This design was run with modified .lib files in place of the original ASAP7 PDK's. Gate delays, capacitances and power were changed (see the excerpt below), so these are not the results of the original ASAP7. The PDK's .lef, .gds and wire RC files are unchanged.

[config.mk]
export PLATFORM = asap7
export DESIGN_NAME = multicycle_control
export DESIGN_NICKNAME = d
export VERILOG_FILES = /design/src/rtl/mips_ctrl_pkg.sv /design/src/rtl/multicycle_next_state.sv /design/src/rtl/multicycle_control.sv
export SDC_FILE = /design/constraint.sdc
export NUM_CORES = 1
export LEC_CHECK = 0
export ABC_CLOCK_PERIOD_IN_PS = 550
export BUFFER_PORTS_ARGS = -buffer_cell BUFx2_ASAP7_75t_R
export CORE_ASPECT_RATIO = 1.75
export CORE_MARGIN = 3
export CORE_UTILIZATION = 40
export CORNER = TC
export CTS_CLUSTER_SIZE = 10
export DETAILED_ROUTE_END_ITERATION = 8
export PLACE_DENSITY = 0.62
export RECOVER_POWER = 100
export SLEW_MARGIN = 20
export SYNTH_ARGS = -nofsm -noshare
export SYNTH_HDL_FRONTEND = slang
export SYNTH_HIERARCHICAL = 1
export SYNTH_MINIMUM_KEEP_SIZE = 0
export SYNTH_SLANG_ARGS = --single-unit
export TC_NLDM_LIB_FILES = /design/modified/asap7sc7p5t_AO_RVT_TT_nldm_211120.lib /design/modified/asap7sc7p5t_INVBUF_RVT_TT_nldm_220122.lib /design/modified/asap7sc7p5t_OA_RVT_TT_nldm_211120.lib /design/modified/asap7sc7p5t_SIMPLE_RVT_TT_nldm_211120.lib /design/modified/asap7sc7p5t_SEQ_RVT_TT_nldm_220123.lib
[constraint.sdc]
# times in ps, capacitances in fF
create_clock -name clk -period 550 [get_ports clk]
set_input_delay 27.5 -clock clk [delete_from_list [all_inputs] [get_ports clk]]
set_output_delay 27.5 -clock clk [all_outputs]
set_load 2 [all_outputs]
[src/rtl/mips_ctrl_pkg.sv]
// Shared encodings for the multi-cycle MIPS control sequencer: states, opcodes,
// ALU operation codes and datapath select codes.
package mips_ctrl_pkg;

   typedef enum logic [3:0] {
      S_FETCH     = 4'd0,
      S_DECODE    = 4'd1,
      S_MEM_ADDR  = 4'd2,
      S_MEM_READ  = 4'd3,
      S_MEM_WB    = 4'd4,
      S_MEM_WRITE = 4'd5,
      S_R_EXEC    = 4'd6,
      S_R_WB      = 4'd7,
      S_BRANCH    = 4'd8,
      S_JUMP      = 4'd9,
      S_IMM_EXEC  = 4'd10,
      S_IMM_WB    = 4'd11
   } state_t;

   localparam logic [5:0] OP_RTYPE = 6'b000000;
   localparam logic [5:0] OP_LW    = 6'b100011;
   localparam logic [5:0] OP_SW    = 6'b101011;
   localparam logic [5:0] OP_BEQ   = 6'b000100;
   localparam logic [5:0] OP_J     = 6'b000010;
   localparam logic [5:0] OP_ADDI  = 6'b001000;
   localparam logic [5:0] OP_SLTI  = 6'b001010;
   localparam logic [5:0] OP_ANDI  = 6'b001100;
   localparam logic [5:0] OP_ORI   = 6'b001101;

   localparam logic [2:0] ALU_OP_ADD   = 3'b000;
   localparam logic [2:0] ALU_OP_SUB   = 3'b001;
   localparam logic [2:0] ALU_OP_FUNCT = 3'b010;
   localparam logic [2:0] ALU_OP_AND   = 3'b011;
   localparam logic [2:0] ALU_OP_OR    = 3'b100;
   localparam logic [2:0] ALU_OP_SLT   = 3'b101;

   localparam logic [1:0] ALU_B_REG     = 2'b00;
   localparam logic [1:0] ALU_B_FOUR    = 2'b01;
   localparam logic [1:0] ALU_B_IMM     = 2'b10;
   localparam logic [1:0] ALU_B_IMM_SH2 = 2'b11;

   localparam logic [1:0] PC_SRC_ALU    = 2'b00;
   localparam logic [1:0] PC_SRC_ALUOUT = 2'b01;
   localparam logic [1:0] PC_SRC_JUMP   = 2'b10;

   function automatic logic is_imm_op(input logic [5:0] op);
      return (op == OP_ADDI) || (op == OP_SLTI) || (op == OP_ANDI) || (op == OP_ORI);
   endfunction

   function automatic logic [2:0] imm_alu_op(input logic [5:0] op);
      case (op)
         OP_SLTI: return ALU_OP_SLT;
         OP_ANDI: return ALU_OP_AND;
         OP_ORI:  return ALU_OP_OR;
         default: return ALU_OP_ADD;
      endcase
   endfunction

   // Logical immediates are zero-extended; everything else sign-extends.
   function automatic logic imm_ext_op(input logic [5:0] op);
      return !((op == OP_ANDI) || (op == OP_ORI));
   endfunction

endpackage

[src/rtl/multicycle_next_state.sv]
// Combinational next-state logic for the multi-cycle control sequencer.
module multicycle_next_state
   import mips_ctrl_pkg::*;
#(
   parameter int OPCODE_W = 6
) (
   input  logic [3:0]          state,
   input  logic [OPCODE_W-1:0] opcode,
   input  logic                mem_ready,
   input  logic                timeout,
   output logic [3:0]          next_state
);

   state_t cur;
   state_t nxt;

   assign cur        = state_t'(state);
   assign next_state = nxt;

   always_comb begin
      nxt = S_FETCH;
      case (cur)
         S_FETCH: begin
            if (mem_ready)    nxt = S_DECODE;
            else              nxt = S_FETCH;
         end
         S_DECODE: begin
            if (opcode == OP_RTYPE)                        nxt = S_R_EXEC;
            else if (opcode == OP_LW || opcode == OP_SW)   nxt = S_MEM_ADDR;
            else if (opcode == OP_BEQ)                     nxt = S_BRANCH;
            else if (opcode == OP_J)                       nxt = S_JUMP;
            else if (is_imm_op(opcode))                    nxt = S_IMM_EXEC;
            else                                           nxt = S_FETCH;
         end
         S_MEM_ADDR:  nxt = (opcode == OP_LW) ? S_MEM_READ : S_MEM_WRITE;
         S_MEM_READ: begin
            if (mem_ready)    nxt = S_MEM_WB;
            else if (timeout) nxt = S_FETCH;
            else              nxt = S_MEM_READ;
         end
         S_MEM_WRITE: begin
            if (mem_ready || timeout) nxt = S_FETCH;
            else                      nxt = S_MEM_WRITE;
         end
         S_R_EXEC:    nxt = S_R_WB;
         S_IMM_EXEC:  nxt = S_IMM_WB;
         default:     nxt = S_FETCH;
      endcase
   end

endmodule

[src/rtl/multicycle_control.sv]
// Main control sequencer for the multi-cycle MIPS datapath: state register,
// memory-wait counter and Moore output decode.
module multicycle_control
   import mips_ctrl_pkg::*;
#(
   parameter int OPCODE_W     = 6,
   parameter int MEM_WAIT_MAX = 0,
   parameter int WAIT_CNT_W   = 8
) (
   input  logic                clk,
   input  logic                reset,
   input  logic [OPCODE_W-1:0] opcode,
   input  logic                zero,
   input  logic                mem_ready,
   output logic                pc_write,
   output logic                pc_write_cond,
   output logic                i_or_d,
   output logic                mem_read,
   output logic                mem_write,
   output logic                ir_write,
   output logic                mem_to_reg,
   output logic                reg_dst,
   output logic                reg_write,
   output logic                alu_src_a,
   output logic [1:0]          alu_src_b,
   output logic [2:0]          alu_op,
   output logic [1:0]          pc_source,
   output logic                ext_op,
   output logic                illegal_op,
   output logic                mem_timeout,
   output logic                instr_done
);

   localparam logic [WAIT_CNT_W-1:0] WAIT_LIMIT = WAIT_CNT_W'(MEM_WAIT_MAX - 1);

   state_t                state;
   logic [3:0]            next_state;
   logic [WAIT_CNT_W-1:0] wait_cnt;
   logic                  in_mem_state;
   logic                  timeout;
   logic                  unused_zero;

   // zero is consumed by the PC write-enable logic in the datapath, not here.
   assign unused_zero  = zero;
   assign in_mem_state = (state == S_FETCH) || (state == S_MEM_READ) || (state == S_MEM_WRITE);
   assign timeout      = (MEM_WAIT_MAX != 0) && in_mem_state && !mem_ready
                         && (wait_cnt == WAIT_LIMIT);

   multicycle_next_state #(
      .OPCODE_W (OPCODE_W)
   ) u_next_state (
      .state      (state),
      .opcode     (opcode),
      .mem_ready  (mem_ready),
      .timeout    (timeout),
      .next_state (next_state)
   );

   // A timeout re-enters FETCH from itself, so it must clear the counter too.
   always_ff @(posedge clk or posedge reset) begin
      if (reset) begin
         state    <= S_FETCH;
         wait_cnt <= '0;
      end else begin
         state <= state_t'(next_state);
         if ((next_state != state) || timeout)
            wait_cnt <= '0;
         else if (in_mem_state && !mem_ready && (wait_cnt != '1))
            wait_cnt <= wait_cnt + 1'b1;
      end
   end

   always_comb begin
      pc_write      = 1'b0;
      pc_write_cond = 1'b0;
      i_or_d        = 1'b0;
      mem_read      = 1'b0;
      mem_write     = 1'b0;
      ir_write      = 1'b0;
      mem_to_reg    = 1'b0;
      reg_dst       = 1'b0;
      reg_write     = 1'b0;
      alu_src_a     = 1'b0;
      alu_src_b     = ALU_B_REG;
      alu_op        = ALU_OP_ADD;
      pc_source     = PC_SRC_ALU;
      ext_op        = 1'b1;
      illegal_op    = 1'b0;
      mem_timeout   = timeout;
      instr_done    = 1'b0;
      case (state)
         S_FETCH: begin
            mem_read  = 1'b1;
            alu_src_b = ALU_B_FOUR;
            ir_write  = mem_ready;
            pc_write  = mem_ready;
         end
         S_DECODE: begin
            alu_src_b  = ALU_B_IMM_SH2;
            illegal_op = !((opcode == OP_RTYPE) || (opcode == OP_LW) || (opcode == OP_SW)
                           || (opcode == OP_BEQ) || (opcode == OP_J) || is_imm_op(opcode));
         end
         S_MEM_ADDR: begin
            alu_src_a = 1'b1;
            alu_src_b = ALU_B_IMM;
         end
         S_MEM_READ: begin
            mem_read = 1'b1;
            i_or_d   = 1'b1;
         end
         S_MEM_WB: begin
            reg_write  = 1'b1;
            mem_to_reg = 1'b1;
            instr_done = 1'b1;
         end
         S_MEM_WRITE: begin
            mem_write  = 1'b1;
            i_or_d     = 1'b1;
            instr_done = mem_ready;
         end
         S_R_EXEC: begin
            alu_src_a = 1'b1;
            alu_op    = ALU_OP_FUNCT;
         end
         S_R_WB: begin
            reg_write  = 1'b1;
            reg_dst    = 1'b1;
            instr_done = 1'b1;
         end
         S_BRANCH: begin
            alu_src_a     = 1'b1;
            alu_op        = ALU_OP_SUB;
            pc_write_cond = 1'b1;
            pc_source     = PC_SRC_ALUOUT;
            instr_done    = 1'b1;
         end
         S_JUMP: begin
            pc_write   = 1'b1;
            pc_source  = PC_SRC_JUMP;
            instr_done = 1'b1;
         end
         S_IMM_EXEC: begin
            alu_src_a = 1'b1;
            alu_src_b = ALU_B_IMM;
            alu_op    = imm_alu_op(opcode);
            ext_op    = imm_ext_op(opcode);
         end
         S_IMM_WB: begin
            reg_write  = 1'b1;
            instr_done = 1'b1;
            alu_op     = imm_alu_op(opcode);
            ext_op     = imm_ext_op(opcode);
         end
         default: begin
         end
      endcase
   end

endmodule

[asap7_excerpts/config.mk]
# Some lines of asap7/config.mk
# The design's config.mk overrides what is set with ?=.
export DONT_USE_CELLS          = *x1p*_ASAP7* *xp*_ASAP7*
export DONT_USE_CELLS          += SDF* ICG*
export MIN_ROUTING_LAYER       ?= M2
export MIN_CLK_ROUTING_LAYER   ?= M4
export MAX_ROUTING_LAYER       ?= M7
[asap7_excerpts/tech.lef]
# Some lines of asap7/lef/asap7_tech_1x_201209.lef
LAYER M1
  TYPE ROUTING ;
  DIRECTION VERTICAL ;
  PITCH 0.036 ;
  WIDTH 0.018 ;
END M1
LAYER M2
  TYPE ROUTING ;
  DIRECTION HORIZONTAL ;
  WIDTH 0.018 ;
  PITCH 0.045 0.036 ;
END M2
LAYER M3
  TYPE ROUTING ;
  DIRECTION VERTICAL ;
  PITCH 0.036 ;
  WIDTH 0.018 ;
END M3
LAYER M4
  TYPE ROUTING ;
  DIRECTION HORIZONTAL ;
  PITCH 0.048 ;
  WIDTH 0.024 ;
END M4
LAYER M5
  TYPE ROUTING ;
  DIRECTION VERTICAL ;
  PITCH 0.048 ;
  WIDTH 0.024 ;
END M5
LAYER M6
  TYPE ROUTING ;
  DIRECTION HORIZONTAL ;
  PITCH 0.064 ;
  WIDTH 0.032 ;
END M6
LAYER M7
  TYPE ROUTING ;
  DIRECTION VERTICAL ;
  PITCH 0.064 ;
  WIDTH 0.032 ;
  TYPE ROUTING ;
  DIRECTION VERTICAL ;
END M7
# Some lines of asap7/lef/asap7sc7p5t_28_R_1x_220121a.lef
SITE asap7sc7p5t
  CLASS CORE ;
  SIZE 0.054 BY 0.270 ;
END asap7sc7p5t
[asap7_excerpts/setRC.tcl]
# Some lines of asap7/setRC.tcl
# kohm/um and fF/um, for estimates until the routed wires are extracted.
set_layer_rc -layer M2 -resistance 4.62311E-02 -capacitance 1.84542E-01
set_layer_rc -layer M3 -resistance 3.63251E-02 -capacitance 1.53955E-01
set_layer_rc -layer M4 -resistance 2.03083E-02 -capacitance 1.89434E-01
set_layer_rc -layer M5 -resistance 1.93005E-02 -capacitance 1.71593E-01
set_layer_rc -layer M6 -resistance 1.18619E-02 -capacitance 1.76146E-01
set_layer_rc -layer M7 -resistance 1.25311E-02 -capacitance 1.47030E-01
set_wire_rc -signal -resistance 3.23151E-02 -capacitance 1.73323E-01
set_wire_rc -clock -resistance 5.13971E-02 -capacitance 1.44549E-01
[asap7_excerpts/modified/cells.lib]
/* modified .lib (not the original values) */
/* Excerpt of the modified library that the flow read. It holds, for a selection of cell families,
   the type with the most instances after synthesis. Some cells of the worst setup path after
   synthesis are included. Some of that path's arcs have their delay table, with only the index
   points near the path's slews and loads. Where several tables fit an arc's edges, the slowest sets
   its delay; tables that set no delay on this path are left out. Further tables are examples, with
   their first few index points only. All files have the units and conditions of the first.
   Everything else is left out. */
/* /design/modified/asap7sc7p5t_AO_RVT_TT_nldm_211120.lib (modified) */
library (asap7sc7p5t_AO_RVT_TT_nldm_211120) {
  delay_model : table_lookup;
  capacitive_load_unit (1,ff);
  leakage_power_unit : "1pW";
  time_unit : "1ps";
  voltage_unit : "1V";
  input_threshold_pct_fall : 50;
  input_threshold_pct_rise : 50;
  nom_voltage : 0.7;
  output_threshold_pct_fall : 50;
  output_threshold_pct_rise : 50;
  slew_lower_threshold_pct_fall : 10;
  slew_lower_threshold_pct_rise : 10;
  slew_upper_threshold_pct_fall : 90;
  slew_upper_threshold_pct_rise : 90;
  lu_table_template (delay_template_7x7_x1) {
    variable_1 : input_net_transition;
    variable_2 : total_output_net_capacitance;
  }
  cell (AO21x1_ASAP7_75t_R) {
    area : 0.08748;
    leakage_power () {
      value : 161.373;
    }
    pin (Y) {
      direction : output;
      function : "(A1 * A2) + (B)";
    }
    pin (A1) {
      direction : input;
      capacitance : 0.733953;
    }
    pin (A2) {
      direction : input;
      capacitance : 0.752426;
    }
    pin (B) {
      direction : input;
      capacitance : 0.753373;
    }
  }
  cell (AO221x2_ASAP7_75t_R) {
    area : 0.16038;
    pin (Y) {
      direction : output;
      function : "(A1 * A2) + (B1 * B2) + (C)";
      timing () {
        related_pin : "A2";
        timing_sense : positive_unate;
        timing_type : combinational;
        when : "(A1 * !B1 * !B2 * !C)";
        cell_rise (delay_template_7x7_x1) {
          index_1 ("10, 20, 40");
          index_2 ("1.44, 2.88");
          values ( \
            "53.8024, 60.7706", \
            "57.5441, 64.4872", \
            "65.5992, 72.3337" \
          );
        }
      }
    }
    pin (A1) {
      direction : input;
      capacitance : 0.622182;
    }
    pin (A2) {
      direction : input;
      capacitance : 0.577017;
    }
    pin (B1) {
      direction : input;
      capacitance : 0.683178;
    }
    pin (B2) {
      direction : input;
      capacitance : 0.639825;
    }
    pin (C) {
      direction : input;
      capacitance : 0.635294;
    }
  }
}
/* /design/modified/asap7sc7p5t_INVBUF_RVT_TT_nldm_220122.lib (modified) */
library (asap7sc7p5t_INVBUF_RVT_TT_nldm_211120) {
  lu_table_template (delay_template_7x7_x1) {
    variable_1 : input_net_transition;
    variable_2 : total_output_net_capacitance;
  }
  power_lut_template (power_template_7x7_x1) {
    variable_1 : input_transition_time;
    variable_2 : total_output_net_capacitance;
  }
  cell (BUFx2_ASAP7_75t_R) {
    area : 0.0729;
    pin (Y) {
      direction : output;
      function : "A";
      timing () {
        related_pin : "A";
        timing_sense : positive_unate;
        timing_type : combinational;
        cell_fall (delay_template_7x7_x1) {
          index_1 ("10, 20, 40");
          index_2 ("1.44, 2.88, 5.76");
          values ( \
            "20.3558, 23.4569, 28.773", \
            "24.0726, 27.0873, 32.3357", \
            "30.574, 33.7558, 39.0928" \
          );
        }
      }
    }
    pin (A) {
      direction : input;
      capacitance : 0.582364;
    }
  }
  cell (BUFx6f_ASAP7_75t_R) {
    area : 0.1458;
    leakage_power () {
      value : 540.239;
    }
    pin (Y) {
      direction : output;
      function : "A";
    }
    pin (A) {
      direction : input;
      capacitance : 1.31113;
    }
  }
  cell (INVx1_ASAP7_75t_R) {
    area : 0.04374;
    leakage_power () {
      value : 39.9039;
    }
    pin (Y) {
      direction : output;
      function : "!A";
      timing () {
        related_pin : "A";
        timing_sense : negative_unate;
        timing_type : combinational;
        cell_rise (delay_template_7x7_x1) {
          index_1 ("20, 40");
          index_2 ("0.72, 1.44");
          values ( \
            "14.7234, 19.3911", \
            "19.9262, 26.2872" \
          );
        }
      }
      internal_power () {
        related_pin : "A";
        rise_power (power_template_7x7_x1) {
          index_1 ("5, 10");
          index_2 ("0.72, 1.44");
          values ( \
            "0.154402, 0.158441", \
            "0.147621, 0.151432" \
          );
        }
      }
    }
    pin (A) {
      direction : input;
      capacitance : 0.582732;
    }
  }
}
/* /design/modified/asap7sc7p5t_OA_RVT_TT_nldm_211120.lib (modified) */
library (asap7sc7p5t_OA_RVT_TT_nldm_211120) {
  lu_table_template (delay_template_7x7_x1) {
    variable_1 : input_net_transition;
    variable_2 : total_output_net_capacitance;
  }
  cell (OA21x2_ASAP7_75t_R) {
    area : 0.10206;
    leakage_power () {
      value : 224.056;
    }
    pin (Y) {
      direction : output;
      function : "(A1 * B) + (A2 * B)";
      timing () {
        related_pin : "A1";
        timing_sense : positive_unate;
        timing_type : combinational;
        cell_rise (delay_template_7x7_x1) {
          index_1 ("5, 10, 20");
          index_2 ("1.44, 2.88");
          values ( \
            "26.7143, 31.3851", \
            "28.6405, 33.3082", \
            "32.8331, 37.4298" \
          );
        }
      }
    }
    pin (A1) {
      direction : input;
      capacitance : 0.52695;
    }
    pin (A2) {
      direction : input;
      capacitance : 0.555646;
    }
    pin (B) {
      direction : input;
      capacitance : 0.544021;
    }
  }
}
/* /design/modified/asap7sc7p5t_SIMPLE_RVT_TT_nldm_211120.lib (modified) */
library (asap7sc7p5t_SIMPLE_RVT_TT_nldm_211120) {
  lu_table_template (delay_template_7x7_x1) {
    variable_1 : input_net_transition;
    variable_2 : total_output_net_capacitance;
  }
  power_lut_template (power_template_7x7_x1) {
    variable_1 : input_transition_time;
    variable_2 : total_output_net_capacitance;
  }
  cell (AND3x1_ASAP7_75t_R) {
    area : 0.08748;
    leakage_power () {
      value : 128.973;
    }
    pin (Y) {
      direction : output;
      function : "(A * B * C)";
      internal_power () {
        related_pin : "C";
        rise_power (power_template_7x7_x1) {
          index_1 ("5, 10, 20");
          index_2 ("0.72, 1.44, 2.88");
          values ( \
            "0.100957, 0.105361, 0.110095", \
            "0.0976374, 0.10184, 0.106601", \
            "0.092743, 0.0965556, 0.0989209" \
          );
        }
      }
    }
    pin (A) {
      direction : input;
      capacitance : 0.631038;
    }
    pin (B) {
      direction : input;
      capacitance : 0.591726;
    }
    pin (C) {
      direction : input;
      capacitance : 0.59095;
    }
  }
  cell (AND4x2_ASAP7_75t_R) {
    area : 0.11664;
    pin (Y) {
      direction : output;
      function : "(A * B * C * D)";
      timing () {
        related_pin : "D";
        timing_sense : positive_unate;
        timing_type : combinational;
        cell_rise (delay_template_7x7_x1) {
          index_1 ("20, 40");
          index_2 ("1.44, 2.88, 5.76");
          values ( \
            "41.0632, 46.1344, 54.3412", \
            "44.0019, 49.0752, 57.2775" \
          );
        }
      }
    }
    pin (A) {
      direction : input;
      capacitance : 0.635689;
    }
    pin (B) {
      direction : input;
      capacitance : 0.589736;
    }
    pin (C) {
      direction : input;
      capacitance : 0.587091;
    }
    pin (D) {
      direction : input;
      capacitance : 0.605423;
    }
  }
  cell (AND5x1_ASAP7_75t_R) {
    area : 0.11664;
    pin (Y) {
      direction : output;
      function : "(A * B * C * D * E)";
      timing () {
        related_pin : "D";
        timing_sense : positive_unate;
        timing_type : combinational;
        cell_rise (delay_template_7x7_x1) {
          index_1 ("10, 20, 40");
          index_2 ("5.76, 11.52");
          values ( \
            "65.5275, 90.7052", \
            "67.4557, 92.6448", \
            "70.7484, 95.9344" \
          );
        }
      }
    }
    pin (A) {
      direction : input;
      capacitance : 0.551536;
    }
    pin (B) {
      direction : input;
      capacitance : 0.500398;
    }
    pin (C) {
      direction : input;
      capacitance : 0.499405;
    }
    pin (D) {
      direction : input;
      capacitance : 0.500945;
    }
    pin (E) {
      direction : input;
      capacitance : 0.540376;
    }
  }
  cell (NAND2x1_ASAP7_75t_R) {
    area : 0.08748;
    leakage_power () {
      value : 145.977;
    }
    pin (Y) {
      direction : output;
      function : "(!A) + (!B)";
      timing () {
        related_pin : "A";
        timing_sense : negative_unate;
        timing_type : combinational;
        cell_rise (delay_template_7x7_x1) {
          index_1 ("5, 10, 20");
          index_2 ("0.72, 1.44, 2.88");
          values ( \
            "9.33939, 12.0072, 17.2105", \
            "10.8833, 13.6386, 18.8246", \
            "14.1756, 16.879, 22.1293" \
          );
        }
      }
    }
    pin (A) {
      direction : input;
      capacitance : 0.92087;
    }
    pin (B) {
      direction : input;
      capacitance : 0.921008;
    }
  }
  cell (NOR2x1_ASAP7_75t_R) {
    area : 0.08748;
    leakage_power () {
      value : 132.942;
    }
    pin (Y) {
      direction : output;
      function : "(!A * !B)";
      timing () {
        related_pin : "A";
        timing_sense : negative_unate;
        timing_type : combinational;
        cell_rise (delay_template_7x7_x1) {
          index_1 ("5, 10");
          index_2 ("0.72, 1.44, 2.88");
          values ( \
            "15.0987, 19.6631, 28.6548", \
            "17.5449, 22.1452, 31.1837" \
          );
        }
      }
    }
    pin (A) {
      direction : input;
      capacitance : 0.911238;
    }
    pin (B) {
      direction : input;
      capacitance : 0.925634;
    }
  }
  cell (OR3x1_ASAP7_75t_R) {
    area : 0.08748;
    leakage_power () {
      value : 140.277;
    }
    pin (Y) {
      direction : output;
      function : "(A) + (B) + (C)";
      timing () {
        related_pin : "A";
        timing_sense : positive_unate;
        timing_type : combinational;
        cell_rise (delay_template_7x7_x1) {
          index_1 ("5, 10, 20");
          index_2 ("0.72, 1.44, 2.88");
          values ( \
            "13.9699, 17.1832, 23.2897", \
            "15.7294, 18.9366, 25.0528", \
            "18.7482, 21.9632, 28.086" \
          );
        }
      }
    }
    pin (A) {
      direction : input;
      capacitance : 0.65066;
    }
    pin (B) {
      direction : input;
      capacitance : 0.608368;
    }
    pin (C) {
      direction : input;
      capacitance : 0.608683;
    }
  }
  cell (TIEHIx1_ASAP7_75t_R) {
    area : 0.04374;
    leakage_power () {
      value : 1.30648;
    }
    pin (H) {
      direction : output;
      function : "1";
    }
  }
  cell (XNOR2x1_ASAP7_75t_R) {
    area : 0.17496;
    leakage_power () {
      value : 257.906;
    }
    pin (Y) {
      direction : output;
      function : "(A * B) + (!A * !B)";
      timing () {
        related_pin : "A";
        timing_sense : positive_unate;
        timing_type : combinational;
        when : "B";
        cell_rise (delay_template_7x7_x1) {
          index_1 ("5, 10, 20");
          index_2 ("0.72, 1.44, 2.88");
          values ( \
            "29.1623, 32.4498, 37.6955", \
            "31.3341, 34.477, 39.8433", \
            "36.0702, 39.1974, 44.6266" \
          );
        }
      }
    }
    pin (A) {
      direction : input;
      capacitance : 1.82347;
    }
    pin (B) {
      direction : input;
      capacitance : 1.81962;
    }
  }
}
/* /design/modified/asap7sc7p5t_SEQ_RVT_TT_nldm_220123.lib (modified) */
library (asap7sc7p5t_SEQ_RVT_TT_nldm_220123) {
  lu_table_template (delay_template_7x7) {
    variable_1 : input_net_transition;
    variable_2 : total_output_net_capacitance;
  }
  power_lut_template (passive_power_template_7x1) {
    variable_1 : input_transition_time;
  }
  cell (DFFASRHQNx1_ASAP7_75t_R) {
    area : 0.37908;
    leakage_power () {
      value : 311.639;
    }
    pin (QN) {
      direction : output;
      function : "IQN";
      timing () {
        related_pin : "CLK";
        timing_sense : non_unate;
        timing_type : rising_edge;
        cell_rise (delay_template_7x7) {
          index_1 ("5, 10, 20");
          index_2 ("1.44, 2.88, 5.76");
          values ( \
            "57.6021, 66.3016, 80.6909", \
            "59.3595, 68.065, 82.4552", \
            "62.7997, 71.4958, 85.8809" \
          );
        }
      }
    }
    pin (CLK) {
      direction : input;
      capacitance : 0.527705;
      internal_power () {
        when : "(!D * !RESETN * !SETN * !QN)";
        rise_power (passive_power_template_7x1) {
          index_1 ("5, 10");
          values ( \
            "0.202931, 0.200722" \
          );
        }
      }
    }
    pin (D) {
      direction : input;
      capacitance : 0.640314;
    }
    pin (RESETN) {
      direction : input;
      capacitance : 0.843361;
    }
    pin (SETN) {
      direction : input;
      capacitance : 1.23057;
    }
    ff (IQN,IQNN) {
      clear : "!SETN";
      clocked_on : "CLK";
      next_state : "!D";
      preset : "!RESETN";
    }
  }
}
The following results are with the modified .lib, not the original.
# Cells and area after synthesis, for the excerpt's cell types
# synth_cells_by_type
cell_type	count	total_area_um2
INVx1	17	0.744
AND3x1	14	1.225
AO21x1	7	0.612
DFFASRHQNx1	4	1.516
OR3x1	4	0.350
BUFx6f	3	0.437
AND4x2	3	0.350
OA21x2	3	0.306
NAND2x1	3	0.262
NOR2x1	3	0.262
BUFx2	3	0.219
XNOR2x1	2	0.350
AO221x2	1	0.160
AND5x1	1	0.117
TIEHIx1	1	0.044
other types (25)	43	4.695
total	112	11.649

# Slew, load and delay along the worst setup path after synthesis
# OpenSTA, ideal clock, no wires.
# synth_path_start
path_type	register to register
launch_clk_at_ps	0.0
# synth_arcs
cell_type	pins	edge_in_out	in_slew_ps	output_load_fF	cell_delay_ps
DFFASRHQNx1	CLK to QN	rise to rise	0.0	3.71	68.7
BUFx6f	A to Y	rise to rise	47.1	7.24	29.8
INVx2	A to Y	rise to fall	16.2	3.78	16.9
BUFx2	A to Y	fall to fall	20.2	5.54	32.0
INVx1	A to Y	fall to rise	23.3	1.19	18.8
AND4x2	D to Y	rise to rise	21.5	1.07	40.0
AND5x1	D to Y	rise to rise	16.9	1.67	49.0
AO221x2	A2 to Y	rise to rise	26.5	0.64	56.3
# synth_path_end
arrival_ps	311.5
t_required_ps	521.0
slack_ps	209.5

The following results are with the modified .lib, not the original.
==> results.md <==
- Outcome: finished, final reports clean
- Total die area: 132 µm²
- Max-slew violation count: 0
- RSZ-0062 raised after global routing: false
- Routed WL: roughly 320 µm
- Synth Warn #: 33
- Vias in the first global route: 1037
- XOR/XNOR share of the synthesized area: 0.0438
- Worst Setup Start Kind: flip-flop
- Site row count: 25
- Share of cells above drive strength 1: 0.397
- CTS max path bufs: 2
- WHS: approximately 2.5 ps
- Cts hold-fix bufs: 0
- Setup TNS: 0 ps
- Rel. slew slack: 0.562
- Final ANT Viol Nets: 0
- First-pass GRT wire length: roughly 500 µm
- Clock Skew: between 1 and 1.5 ps
- Largest regs: state: 4 flops
- Place WS: 155 ps
- Max cap viols: 0
- Req. time, crit path: between 500 and 600 ps
- Post-route minimum period: ~440 ps
- Critical-path maximum fanout: 12
- M3 usage: 0.0646
- GRT Overall Usage: 0.0279
- Top reg by flops: state
- # nets final: approximately 150
- CP Capture Type: flip-flop
- Arrival @ worst endpoint: between 400 and 500 ps
- Mean Syn Cell Area: between 0.1 and 0.15 µm²
- Cell Area, Synth: 11.6 µm²
- Gp weighted congestion: 0.512
- Final Hold Vio Count: 0
- Starting Density: 0.426
- Post-synthesis adder-cell area fraction: 0
- CTS Buf Count: 3
- Most common cell after layout, fill and taps aside: BUFx2
- Drt first pass iters: 4
- Most frequent cells in the layout: BUFx2, INVx1, AND3x1
- Routing usage on M2: 0.0443
- Sequential area share after synthesis: 0.130
- Asr flop ratio synth: 1.00
- Total leakage power: between 15 and 20 nW
- Initial DRC Count: 11
- TritonCTS clock tree: done
- Post-synth cell types: 40
- Core Area: 27.3 µm²
- Residual DRC: 0
- Area growth syn-to-layout: 25.8%
- IO Count: 31
- Peak Freq: approximately 2.3 GHz
- DPL Wire Length: ~270 µm
- CTS resizes: 0
- Clock slew seen by the registers of the worst setup and hold paths: 10 ps
- H-Tree Depth: 1
- Largest net degree at the start of global routing: 15
- Reg area: between 1.5 and 2 µm²
- PwrDens: roughly 3900 mW/mm²
- Insertion delay to the later sink of the worst-skew pair: about 34 ps
- Drt via density: a little under 6
- M4 Resource Use GR: 0.0157
- Overflow after GRT: 0
- Slew @ Worst Pin: around 140 ps
- Port Buffer Count: 28
- Final Core Density: 0.536
- Fill cells: 179
- Number of flip-flops in the largest register: 4
- Root Buffer: BUFx2
- Flop2flop setup slack: 110 ps
- Final setup viols: 0
- Simple-gate share of the synthesized area: 0.443
- Diodes inserted: 0
- Compound-gate portion of the synthesized area: 0.215
- Max rail drop VDD: approximately 1000 µV
- Via Count: roughly 1100
- Worst Hold Class: primary input to async pin
- DR WL/cell: between 1.5 and 2 µm
- Largest family of logic cells by synthesized area: simple AND/OR/NAND/NOR gates
- Setup bufs post-CTS: 0
- Period utilization: 0.800
- Prevailing post-synth register cell: DFFASRHQNx1
- Die Ht: between 10 and 15 µm
- Busiest grt layer: M3
- Kind of critical path: flip-flop to flip-flop
- Area of the multi-input gates: 8.12 µm²
- Synthesized flop and latch total: 4
- Final WS setup: around 110 ps
- Synthesized netlist cell count: around 110
- Die Wd: roughly 10 µm
- CTS sink cnt: 4
==> cell families after synthesis <==
logic type	count (synthesis)
compound gates	22
other cells	2
simple gates	52
xor+xnor	3
buf+inv	29
flops	4
==> cell type report <==
| cell class | instances | area share |
|---|---|---|
| well taps | 50 | 0.0995 |
| clock buffers | 3 | 0.0149 |
| multi-input cells | 77 | 0.554 |
| repair buffers | 28 | 0.139 |
| inverters | 22 | 0.0677 |
| flip-flops and latches | 4 | 0.103 |
| tie cells | 7 | 0.0209 |
==> worst max-delay path, stage by stage (launching register included) <==
cell,delay [ps]
DFFASRHQNx1,94
INVx1,84
INVx1,72
AO22x1,72
AO221x1,54
AND2x2,26
OR3x1,28
==> cell usage after synthesis (2+ instances only) <==
cell | number | area share
INVx1 | 17 | 0.064
AND3x1 | 14 | 0.11
AO21x1 | 7 | 0.053
AND2x2 | 6 | 0.045
AND4x1 | 6 | 0.053
DFFASRHQNx1 | 4 | 0.13
OR3x1 | 4 | 0.030
AND4x2 | 3 | 0.030
BUFx2 | 3 | 0.019
BUFx6f | 3 | 0.038
NAND2x1 | 3 | 0.023
NOR2x1 | 3 | 0.023
OA21x2 | 3 | 0.026
AND3x2 | 2 | 0.018
AO22x1 | 2 | 0.023
AO32x1 | 2 | 0.020
INVx2 | 2 | 0.010
INVx3 | 2 | 0.013
OA211x2 | 2 | 0.020
OR4x1 | 2 | 0.018
OR5x1 | 2 | 0.020
XNOR2x1 | 2 | 0.030
==> power breakdown <==
part	internal, W	total (W)	switching [W]
logic	0.0000188	0.0000399	0.0000211
clock network	0.00000455	0.00000790	0.00000335
registers	0.00000562	0.00000942	0.00000379
==> metal layers <==
| layer | vias up | routed length, µm | part of all wire |
|---|---|---|---|
| M3 | 61 | 168 | 0.53 |
| M4 | 18 | 38 | 0.12 |
| M7 | - | 0 | 0 |
| M6 | 0 | 0 | 0 |
| M2 | 576 | 99 | 0.31 |
| M1 | 448 | - | - |
| M5 | 0 | 11 | 0.035 |
==> path summary, 6_finish.rpt <==
kind / from / end / cells after the start
worst max-delay path: state[0] / state[0] / 6
worst min-delay path: reset / state[3] / 2
worst max register to register: state[0] / state[0] / 6
worst min register to register: state[3] / state[3] / 4
max in group asynchronous: reset / state[1] / 2
min in group clk: opcode[1] / state[0] / 3
==> metrics by stage <==
| stage | instances | total power [W] | cell area [µm²] |
|---|---|---|---|
| 3_3_place_gp | 188 | 0.0000503 | 14.6 |
| 4_1_cts | 191 | 0.0000586 | 14.8 |
| 5_1_grt | 191 | 0.0000606 | 14.7 |
| 2_1_floorplan | 117 | 0.0000416 | 11.9 |
| 6_report | 191 | 0.0000572 | 14.7 |
| 3_5_place_dp | 188 | 0.0000505 | 14.6 |
(Power assumes the default switching activity.)
